==> config.mk <==
export PLATFORM = asap7
export DESIGN_NAME = router_reg_flat
export DESIGN_NICKNAME = d
export VERILOG_FILES = /design/src/rtl/router_reg_pkg.sv /design/src/rtl/router_reg_if.sv /design/src/rtl/router_parity.sv /design/src/rtl/router_reg.sv /design/src/flat_wrapper.sv
export SDC_FILE = /design/constraint.sdc
export NUM_CORES = 1
export LEC_CHECK = 0
export BUFFER_PORTS_ARGS = -buffer_cell BUFx4_ASAP7_75t_R
export CORE_MARGIN = 1
export CORE_UTILIZATION = 45
export CORNER = WC
export CTS_BUF_LIST = BUFx8_ASAP7_75t_R
export DETAILED_ROUTE_END_ITERATION = 12
export MAX_ROUTING_LAYER = M5
export PLACE_DENSITY = 0.66
export SYNTH_ARGS = -nofsm -noshare
export SYNTH_HDL_FRONTEND = slang
export SYNTH_SLANG_ARGS = --single-unit
==> constraint.sdc <==
# times in ps, capacitances in fF
create_clock -name clock -period 490 [get_ports clock]
set_clock_uncertainty 20 [all_clocks]
set_input_delay 73.5 -clock clock [delete_from_list [all_inputs] [get_ports clock]]
set_output_delay 73.5 -clock clock [all_outputs]
set_load 1 [all_outputs]
==> src/rtl/router_reg_pkg.sv <==
// Shared router definitions: byte width, address field layout and the reserved address.
// Imported by the FSM, synchronizer, FIFO and this datapath register stage.
package router_reg_pkg;
  localparam int DATA_W = 8;
  localparam int ADDR_W = 2;
  localparam logic [ADDR_W-1:0] ADDR_INVALID = 2'b11;

  typedef logic [DATA_W-1:0] pkt_byte_t;

  function automatic logic addr_ok(input pkt_byte_t b);
    return b[ADDR_W-1:0] != ADDR_INVALID;
  endfunction
endpackage

==> src/rtl/router_reg_if.sv <==
// Bundle between the router FSM/source side (master) and the datapath register stage (slave).
interface router_reg_if #(
  parameter int DATA_W = router_reg_pkg::DATA_W
);
  logic              pkt_valid;
  logic [DATA_W-1:0] data_in;
  logic              fifo_full;
  logic              detect_addr;
  logic              lfd_state;
  logic              ld_state;
  logic              laf_state;
  logic              full_state;
  logic              rst_int_reg;
  logic              parity_done;
  logic              low_pkt_valid;
  logic              err;
  logic [DATA_W-1:0] dout;

  modport master (
    output pkt_valid, data_in, fifo_full, detect_addr, lfd_state,
           ld_state, laf_state, full_state, rst_int_reg,
    input  parity_done, low_pkt_valid, err, dout
  );

  modport slave (
    input  pkt_valid, data_in, fifo_full, detect_addr, lfd_state,
           ld_state, laf_state, full_state, rst_int_reg,
    output parity_done, low_pkt_valid, err, dout
  );
endinterface

==> src/rtl/router_parity.sv <==
// Running XOR parity accumulator: clear has priority over accumulate.
module router_parity #(
  parameter int DATA_W = router_reg_pkg::DATA_W
) (
  input  logic              clock,
  input  logic              resetn,
  input  logic              i_clr,
  input  logic              i_en,
  input  logic [DATA_W-1:0] i_data,
  output logic [DATA_W-1:0] o_par
);
  logic [DATA_W-1:0] r_par;

  always_ff @(posedge clock or negedge resetn) begin
    if (!resetn) begin
      r_par <= '0;
    end else if (i_clr) begin
      r_par <= '0;
    end else if (i_en) begin
      r_par <= r_par ^ i_data;
    end
  end

  assign o_par = r_par;
endmodule

==> src/rtl/router_reg.sv <==
// Router datapath register stage: header/stall byte holding, FIFO write byte selection,
// running and received parity, and the parity_done / low_pkt_valid / err status flags.
module router_reg #(
  parameter int DATA_W = router_reg_pkg::DATA_W
) (
  input  logic        clock,
  input  logic        resetn,
  router_reg_if.slave bus
);
  import router_reg_pkg::*;

  logic [DATA_W-1:0] r_dout;
  logic [DATA_W-1:0] r_hdr;
  logic [DATA_W-1:0] r_hold;
  logic [DATA_W-1:0] r_pkt_par;
  logic              r_parity_done;
  logic              r_low_pkt_valid;
  logic              r_err;

  logic [DATA_W-1:0] w_int_par;
  logic [DATA_W-1:0] w_par_data;
  logic              w_par_en;
  logic              w_hdr_load;
  logic              w_pd_set;

  assign w_hdr_load = bus.detect_addr & bus.pkt_valid &
                      (bus.data_in[ADDR_W-1:0] != ADDR_INVALID);

  // The parity byte itself (pkt_valid low) never enters the running parity.
  assign w_par_en   = bus.lfd_state | (bus.ld_state & bus.pkt_valid & !bus.full_state);
  assign w_par_data = bus.lfd_state ? r_hdr : bus.data_in;

  // Second term covers a parity byte that was stalled and is only written out in LOAD_AFTER_FULL.
  assign w_pd_set = (bus.ld_state & !bus.fifo_full & !bus.pkt_valid) |
                    (bus.laf_state & r_low_pkt_valid & !r_parity_done);

  router_parity #(.DATA_W(DATA_W)) u_parity (
    .clock  (clock),
    .resetn (resetn),
    .i_clr  (bus.detect_addr),
    .i_en   (w_par_en),
    .i_data (w_par_data),
    .o_par  (w_int_par)
  );

  always_ff @(posedge clock or negedge resetn) begin
    if (!resetn) begin
      r_hdr     <= '0;
      r_hold    <= '0;
      r_pkt_par <= '0;
      r_dout    <= '0;
    end else begin
      if (w_hdr_load) r_hdr <= bus.data_in;
      if (bus.ld_state && bus.fifo_full) r_hold <= bus.data_in;
      if (bus.ld_state && !bus.pkt_valid) r_pkt_par <= bus.data_in;

      if (bus.lfd_state) begin
        r_dout <= r_hdr;
      end else if (bus.ld_state && !bus.fifo_full) begin
        r_dout <= bus.data_in;
      end else if (bus.laf_state) begin
        r_dout <= r_hold;
      end
    end
  end

  always_ff @(posedge clock or negedge resetn) begin
    if (!resetn) begin
      r_low_pkt_valid <= 1'b0;
      r_parity_done   <= 1'b0;
      r_err           <= 1'b0;
    end else begin
      if (bus.rst_int_reg) begin
        r_low_pkt_valid <= 1'b0;
      end else if (bus.ld_state && !bus.pkt_valid) begin
        r_low_pkt_valid <= 1'b1;
      end

      if (bus.detect_addr) begin
        r_parity_done <= 1'b0;
      end else if (w_pd_set) begin
        r_parity_done <= 1'b1;
      end

      // Compared only once parity_done is registered, so pkt_par is already settled.
      if (bus.detect_addr) begin
        r_err <= 1'b0;
      end else if (r_parity_done) begin
        r_err <= (w_int_par != r_pkt_par);
      end
    end
  end

  assign bus.dout          = r_dout;
  assign bus.parity_done   = r_parity_done;
  assign bus.low_pkt_valid = r_low_pkt_valid;
  assign bus.err           = r_err;
endmodule
==> src/flat_wrapper.sv <==
// flat-port wrapper written by rule: the top's interface ports become plain ports
module router_reg_flat import router_reg_pkg::*;
#(
  parameter int DATA_W = router_reg_pkg::DATA_W
)
  (clock, resetn, bus_pkt_valid, bus_data_in, bus_fifo_full, bus_detect_addr, bus_lfd_state, bus_ld_state, bus_laf_state, bus_full_state, bus_rst_int_reg, bus_parity_done, bus_low_pkt_valid, bus_err, bus_dout);
  router_reg_if #(.DATA_W(DATA_W)) bus_i ();
  input  logic clock;
  input  logic resetn;
  input wire logic [$bits(bus_i.pkt_valid)-1:0] bus_pkt_valid;
  input wire logic [$bits(bus_i.data_in)-1:0] bus_data_in;
  input wire logic [$bits(bus_i.fifo_full)-1:0] bus_fifo_full;
  input wire logic [$bits(bus_i.detect_addr)-1:0] bus_detect_addr;
  input wire logic [$bits(bus_i.lfd_state)-1:0] bus_lfd_state;
  input wire logic [$bits(bus_i.ld_state)-1:0] bus_ld_state;
  input wire logic [$bits(bus_i.laf_state)-1:0] bus_laf_state;
  input wire logic [$bits(bus_i.full_state)-1:0] bus_full_state;
  input wire logic [$bits(bus_i.rst_int_reg)-1:0] bus_rst_int_reg;
  output wire logic [$bits(bus_i.parity_done)-1:0] bus_parity_done;
  output wire logic [$bits(bus_i.low_pkt_valid)-1:0] bus_low_pkt_valid;
  output wire logic [$bits(bus_i.err)-1:0] bus_err;
  output wire logic [$bits(bus_i.dout)-1:0] bus_dout;
  assign bus_i.pkt_valid = bus_pkt_valid;
  assign bus_i.data_in = bus_data_in;
  assign bus_i.fifo_full = bus_fifo_full;
  assign bus_i.detect_addr = bus_detect_addr;
  assign bus_i.lfd_state = bus_lfd_state;
  assign bus_i.ld_state = bus_ld_state;
  assign bus_i.laf_state = bus_laf_state;
  assign bus_i.full_state = bus_full_state;
  assign bus_i.rst_int_reg = bus_rst_int_reg;
  assign bus_parity_done = bus_i.parity_done;
  assign bus_low_pkt_valid = bus_i.low_pkt_valid;
  assign bus_err = bus_i.err;
  assign bus_dout = bus_i.dout;
  router_reg #(.DATA_W(DATA_W)) u_core (.clock(clock), .resetn(resetn), .bus(bus_i));
endmodule
==> key figures, run 1 <==
Final layout
  • N_diodes: 0
  • Fillers: ~410
  • P&R area growth vs syn: 20.9%
  • Final Cell Area: 40.0 um2
  • Nets: 302
  • Layout cell share with drive strength beyond 1: 0.284
  • Final instance count without filler cells: roughly 350

STA
  • Fin. Hold Viols: 0
  • Fin crit period: about 340 ps
  • Setup slack after layout: 153 ps
  • Final setup fails: 0
  • Fin crit share: 0.688
  • Total negative setup slack: 0 ps
  • Max-slew violations: 0
  • Rel. slew slack: 0.344
  • Tightest Pin Transition: 210 ps
  • RSZ-0062 raised after global routing: no
  • Fmax: about 3000 MHz

Yosys
  • Share of the synthesized area in the top cell type: 0.492
  • Top FF cell, synth: DFFASRHQNx1
  • Syn. warnings: 1
  • Cell Area, Synth: between 30 and 40 um2
  • Yosys top cell by area: DFFASRHQNx1
  • Seq/Total Area, Yosys: 0.492
  • Yosys reg bits: 43
  • Post-synth ARST share: 1.00
  • Mapped Cells: between 200 and 250
  • Synth Area per Inst: 0.153 um2
  • Post-synthesis cell type count: 28
  • Top post-synthesis cells by area: DFFASRHQNx1 49%, AO21x1 10%, NAND2x1 7.1%, AOI22x1 4.4%, NOR2x1 3.7%

Clock tree
  • Clock Latency Late Sink: 68 ps
  • Clk Tree Root Cell: BUFx8
  • Post-CTS sizing: 0
  • Clk sinks: 43
  • Worst-case clock buffer depth: 2
  • Post CTS Setup Buffer Count: 0
  • H-tree Lvls: 2
  • CTS Buf Count: 5
  • CTS tree: done
  • CTS Hold Bufs: 0
  • Clk slew on worst S/H paths: approximately 23 ps

Die
  • Die height: about 11 um
  • Top Ports: 29
  • Core footprint: 71.4 um2
  • Initial core utilization: 0.464
  • # rows: 31
  • Die Span X: about 11 um
  • Die footprint: roughly 110 um2

Drt
  • DRT antenna net count: 0
  • DR WL/cell: ~1.6 um
  • DRT Pass-1 Iters: 3
  • DRC viols: 0
  • M4 routed WL: ~36 um
  • Total routed wirelength: between 500 and 600 um
  • M2 WL: between 200 and 250 um
  • Vias per cell: about 6.0
  • M3 Wirelength: between 200 and 300 um
  • Vias post-DR: about 2100
  • DRT iter0 DRCs: 39

Run status
  • Status: finished clean

GRT
  • Vias in the first global route: 1976
  • Grt ovf: 0
  • Largest net degree at the start of global routing: 44
  • Global-route wire length before repair: around 960 um
  • GRT Total Usage: 0.0885

Run
  • Max Cap Viol: 0

Placement
  • Post-Place Cell Area: 38.8 um2
  • Post-DP HPWL: 428 um
  • GP Congestion: 0.545
  • Setup Slack @ Placement: just over 80 ps
  • Placed Cells: ~340
  • Port bufs: 28

Power and ir drop
  • Pwr/cell area: around 5200 nW/um2
  • Lkg Pwr: approximately 350 nW
  • Max rail drop VDD: 0.00209 V

Setup path
  • Cell depth of the worst flop-to-flop path: 4
  • Critical path data required time: approximately 510 ps
  • Startpoint Class: input pin
  • CP max FO: 17
  • Endpoint class of the critical path: register
  • Critical path type: in2reg
  • Worst path arrival time: 355 ps

Hold path
  • Worst hold path type: in2reg
  • Hold depth: 2
==> sequential cells by signal, summed over array words and instances (netlist names) <==
| register | cells |
|---|---|
| u_core.bus.dout | 8 |
| u_core.bus.err | 1 |
| u_core.bus.low_pkt_valid | 1 |
| u_core.bus.parity_done | 1 |
| u_core.r_hdr | 8 |
| u_core.r_hold | 8 |
| u_core.r_pkt_par | 8 |
| u_core.u_parity.o_par | 8 |
==> cells in the mapped netlist, types with 4 or more instances <==
master,count
NOR2x1,14
OR2x2,8
XOR2x2,6
NAND2x1,27
AND2x2,5
AOI22x1,10
OA21x2,11
INVx1,18
XNOR2x2,4
DFFASRHQNx1,43
BUFx2,7
AND2x4,6
AO21x1,38
==> final timing paths <==
| check | startpoint | end | slack (ps) |
|---|---|---|---|
| max | bus_lfd_state | u_core.u_parity.o_par[6]$_DFFE_PN0P_ | 153 |
| min | bus_detect_addr | u_core.bus.err$_DFFE_PN0P_ | 13 |
| max reg2reg | u_core.r_pkt_par[5]$_DFFE_PN0P_ | u_core.bus.err$_DFFE_PN0P_ | 175 |
| min reg2reg | u_core.bus.dout[4]$_DFFE_PN0P_ | u_core.bus.dout[4]$_DFFE_PN0P_ | 63 |
| max in group asynchronous | resetn | u_core.bus.dout[1]$_DFFE_PN0P_ | 393 |
| min in group asynchronous | resetn | u_core.bus.low_pkt_valid$_DFFE_PN0P_ | 14 |
==> power by group <==
group	switching, mW	internal, mW
Combinational	0.0242	0.0330
Clock	0.0255	0.0381
Sequential	0.00870	0.0800
Total	0.0584	0.151
==> cells in the final DEF, fill, tap and decap left out, types with 2 or more instances in the layout <==
cell	n
INVx1	19
AND2x4	6
XNOR2x1	2
BUFx4	28
TIEHIx1	43
XOR2x2	6
XNOR2x2	4
OA21x2	11
AO21x1	38
OAI21x1	2
NAND2x1	27
DFFASRHQNx1	43
OR2x2	8
AND2x2	5
BUFx8	7
NOR2x1	14
OA211x2	2
AOI22x1	10
==> worst max-delay path: stages <==
cell     delay (ps)
BUFx4            42
INVx4            34
OA211x2          81
AO21x1           43
XOR2x2           51
AND2x4           26
==> logic make-up after synthesis <==
| kind of cell | share of synthesized area |
|---|---|
| AO/OA/AOI/OAI | 0.212 |
| AND/OR/NAND/NOR | 0.180 |
| flip-flops | 0.492 |
| buffers and inverters | 0.0559 |
| XOR/XNOR | 0.0590 |
| other | 0.00132 |
==> area by class of cell <==
type	instances	area, um2	share of cell area
Clock buffer	7	1.22	0.0306
Clock inverter	1	0.0437	0.00109
Inverter	20	0.933	0.0233
Multi-Input combinational cell	142	14.9	0.373
Sequential cell	43	16.3	0.407
Tap cell	62	1.81	0.0452
Tie cell	43	1.88	0.0470
Timing Repair Buffer	29	2.93	0.0732
==> through the flow <==
| step | utilization | hold WS, ps | total power, mW |
|---|---|---|---|
| 2_1_floorplan | - | 25.3 | 0.134 |
| 3_3_place_gp | 0.543 | 63.9 | 0.147 |
| 3_5_place_dp | 0.543 | 63.8 | 0.148 |
| 4_1_cts | 0.561 | 12.8 | 0.211 |
| 5_1_grt | 0.561 | 12.4 | 0.218 |
| 6_report | 0.561 | 12.9 | 0.210 |
==> layer usage <==
layer  global-route usage  share of wire  up-vias
M5                 0.0217          0.040        0
M6                      -              0        0
M7                      -              0        -
M1                      -              -      798
M2                  0.160           0.41     1165
M4                 0.0179          0.063       24
M3                  0.133           0.49       91
(Power assumes the default switching activity.)
==> run 2, diff against run 1 <==
--- a/config.mk
+++ b/config.mk
@@ -5,6 +5,7 @@
 export SDC_FILE = /design/constraint.sdc
 export NUM_CORES = 1
 export LEC_CHECK = 0
+export ABC_AREA = 1
 export BUFFER_PORTS_ARGS = -buffer_cell BUFx4_ASAP7_75t_R
 export CORE_MARGIN = 1
 export CORE_UTILIZATION = 45
@@ -12,7 +13,7 @@
 export CTS_BUF_LIST = BUFx8_ASAP7_75t_R
 export DETAILED_ROUTE_END_ITERATION = 12
 export MAX_ROUTING_LAYER = M5
-export PLACE_DENSITY = 0.66
+export PLACE_DENSITY = 0.68
 export SYNTH_ARGS = -nofsm -noshare
 export SYNTH_HDL_FRONTEND = slang
 export SYNTH_SLANG_ARGS = --single-unit
==> constraint.sdc (replaced) <==
# times in ps, capacitances in fF
create_clock -name clock -period 280 [get_ports clock]
set_clock_uncertainty 20 [all_clocks]
set_input_delay 42 -clock clock [delete_from_list [all_inputs] [get_ports clock]]
set_output_delay 42 -clock clock [all_outputs]
set_load 1 [all_outputs]
==> run 2 against run 1 <==
  * The flow now finishes with violations (setup timing)
  * Worst hold slack lost 9.9 ps
  * Routed wire length increased by 22%
  * Global-route usage increased by 0.90 points
  * Sequential share of layout area is 7.7 points lower
  * Register-to-register slack lost 180 ps
  * Largest cell class is now multi-input combinational cells
==> key figures, run 2 <==
Yosys
  • Post-synth top cells: 43 x DFFASRHQNx1, 40 x INVx1, 34 x NOR2x1
  • Share of the synthesized area in the top cell type: 0.456 (-0.0360)
  • Mapped Cells: 256 (+19%)
  • Top FF cell, synth: DFFASRHQNx1
  • Cell Area, Synth: 35.7 um2 (+7.9%)
  • Top post-synthesis cells by area: DFFASRHQNx1 46%, NOR2x1 8.3%, OAI21x1 6.2%, AO21x1 6.1%, AOI21x1 5.2%
  • Synth Area per Inst: 0.140 um2 (-9.0%)
  • Yosys reg bits: 43 (unchanged)
  • Seq/Total Area, Yosys: 0.456 (-0.0360)
  • Yosys top cell by area: DFFASRHQNx1
  • Syn. warnings: 1 (unchanged)
  • Most common cell in the netlist: DFFASRHQNx1
  • Post-synth ARST share: 1.00 (unchanged)
  • Post-synthesis cell type count: 23 (-18%)

STA
  • Fmax: around 3500 MHz
  • Max-slew violations: 0 (unchanged)
  • RSZ-0062 raised after global routing: yes
  • Rel. slew slack: 0.495 (+0.151)
  • Fin crit share: 1.02
  • Tightest Pin Transition: 162 ps (-48.3 ps)
  • Hold_ws: 3.10 ps (-9.85 ps)
  • Final setup fails: 3 (+3)
  • Setup slack after layout: -6.61 ps (-159 ps)
  • Fin. Hold Viols: 0 (unchanged)
  • Fin crit period: 287 ps
  • Total negative setup slack: -10.1 ps (-10.1 ps)

Power and ir drop
  • Max rail drop VDD: 0.00300 V (+43%)
  • P_int: 257 uW (+70%)
  • Switching share of total power: 0.323 (+0.0445)
  • Clock network fraction of total power: 0.257 (-0.046)
  • Pwr/cell area: 7700 nW/um2 (+47%)
  • Sequential share of power: 0.382 (-0.041)
  • Lkg Pwr: 478 nW (+37%)
  • Switching pwr: 123 uW (+110%)
  • Combinational Power Share: 0.361 (+0.087)
  • Tot Pwr: 380 uW (+81%)

Run status
  • Failing checks: setup timing
  • Status: finished with violations

Placement
  • Setup Slack @ Placement: -42.1 ps (-125 ps)
  • Placed Cells: 440 (+30%)
  • Port bufs: 28 (unchanged)
  • Post-DP HPWL: 530 um (+24%)
  • Post-Place Cell Area: 46.7 um2 (+20%)
  • GP Congestion: 0.578 (+6.1%)

Final layout
  • Most frequent cells in the layout: 66 x BUFx2, 43 x DFFASRHQNx1, 43 x TIEHIx1
  • P&R area growth vs syn: 38.2%
  • Fillers: 455 (+12%)
  • Commonest non-fill, non-tap cell in the layout: BUFx2
  • Final Cell Area: 49.4 um2 (+23%)
  • Nets: 420 (+39%)
  • N_diodes: 0 (unchanged)
  • Post-Route Utilization: 0.645 (+0.0846)
  • Final instance count without filler cells: 467 (+35%)
  • Layout cell share with drive strength beyond 1: 0.382 (+0.0979)

Die
  • Die footprint: 119 um2 (+6.4%)
  • # rows: 32 (+3.2%)
  • Die Span X: 10.9 um (+3.1%)
  • Top Ports: 29 (unchanged)
  • Die height: 10.9 um (+3.1%)
  • Initial core utilization: 0.467 (+0.00319)
  • Core footprint: 76.5 um2 (+7.1%)

Clock tree
  • Worst-case clock buffer depth: 2 (unchanged)
  • Clock Latency Late Sink: 69 ps (about the same)
  • CTS tree: done
  • Clk Tree Root Cell: BUFx8
  • CTS Buf Count: 5 (unchanged)
  • H-tree Lvls: 2 (unchanged)
  • Clk sinks: 43 (unchanged)
  • Clk slew on worst S/H paths: 25 ps (about the same)

Setup path
  • Critical path type: reg2reg
  • Crit path cell chain: XOR2x2 -> NOR2x1 -> NAND2x1 -> NOR2x1 -> AOI21x1
  • Worst path arrival time: 305 ps (-49 ps)
  • Crit path buffers/inverters: 0 (-2)
  • Critical path data required time: 299 ps (-209 ps)
  • Worst R2R Setup Slack: -7 ps (-182 ps)
  • Critical Path Slowest Stage Cell: DFFASRHQNx1
  • CP max FO: 2 (-15)
  • CP max stage delay: 97 ps (+16 ps)
  • Cell family with most CP delay: flip-flops
  • Most frequent cell on the critical path: NOR2x1
  • Startpoint Class: register
  • Endpoint class of the critical path: register

Drt
  • DRT antenna net count: 0 (unchanged)
  • DRT Pass-1 Iters: 2 (-1)
  • Vias post-DR: 2611 (+26%)
  • Vias per cell: 5.59 (-6.6%)
  • Total routed wirelength: 697 um (+22%)
  • DR WL/cell: 1.49 um (-9.1%)
  • DRT iter0 DRCs: 72 (+85%)
  • DRC viols: 0 (unchanged)

GRT
  • Largest net degree at the start of global routing: 44 (unchanged)
  • Global-route wire length before repair: 1160 um (+21%)
  • GRT Total Usage: 0.0976 (+0.00902)
  • Vias in the first global route: 2524 (+28%)
  • Grt ovf: 0 (unchanged)

Hold path
  • Worst hold path type: in2reg

Run
  • Max Cap Viol: 0 (unchanged)
[run 2: logic make-up (layout without fill, tap and decap cells)]
kind of cell | after synthesis | after routing | share of synthesized area
buf+inv | 51 | 156 | 0.0771
simple gates | 85 | 85 | 0.225
compound gates | 69 | 69 | 0.209
xor+xnor | 7 | 7 | 0.0314
flops | 43 | 43 | 0.456
other cells | 1 | 43 | 0.00122
[run 2: worst paths after layout]
path	from	endpoint	cells after the start
max	u_core.u_parity.o_par[5]$_DFFE_PN0P_	u_core.bus.err$_DFFE_PN0P_	5
min	bus_data_in[0]	u_core.r_pkt_par[0]$_DFFE_PN0P_	2
max reg2reg	u_core.u_parity.o_par[5]$_DFFE_PN0P_	u_core.bus.err$_DFFE_PN0P_	5
min reg2reg	u_core.r_hdr[6]$_DFFE_PN0P_	u_core.r_hdr[6]$_DFFE_PN0P_	2
max in group asynchronous	resetn	u_core.bus.dout[1]$_DFFE_PN0P_	2
min in group asynchronous	resetn	u_core.r_pkt_par[3]$_DFFE_PN0P_	2
[run 2: per-layer routing]
| layer | vias up | wire (um) | global-route usage |
|---|---|---|---|
| M7 | - | 0 | - |
| M6 | 0 | 0 | - |
| M5 | 0 | 16 | 0.0177 |
| M4 | 20 | 46 | 0.0191 |
| M3 | 108 | 372 | 0.163 |
| M2 | 1426 | 262 | 0.162 |
| M1 | 1057 | - | - |
[run 2: what timing repair did]
item | 4_1_cts | 5_1_grt
setup buffers | 8 | 5
endpoints found under the setup margin | 10 | 17
hold endpoints to repair | 50 | 0
pin swaps | 0 | 0
hold buffers | 8 | 0
gates resized for setup | 7 | 8
[run 2: final cells by class]
cell class                 instances  area [um2]  area share
clock buffer                       5       0.875      0.0177
clock inverter                     3       0.175     0.00354
tap                               64        1.87      0.0378
tie                               43        1.88      0.0381
timing repair buffer             107        9.58       0.194
sequential                        43        16.3       0.330
inverter                          41        1.82      0.0369
multi-input combinational        161        16.9       0.342
[run 2: power groups by stage]
stage                     combinational (mW)  clock, mW  sequential (mW)
final                                  0.137     0.0977            0.145
after global placement                 0.127          0            0.148
after floorplan                       0.0845          0            0.148
after CTS                              0.136     0.0996            0.145
after detailed placement               0.128          0            0.148
after global routing                   0.145      0.103            0.146
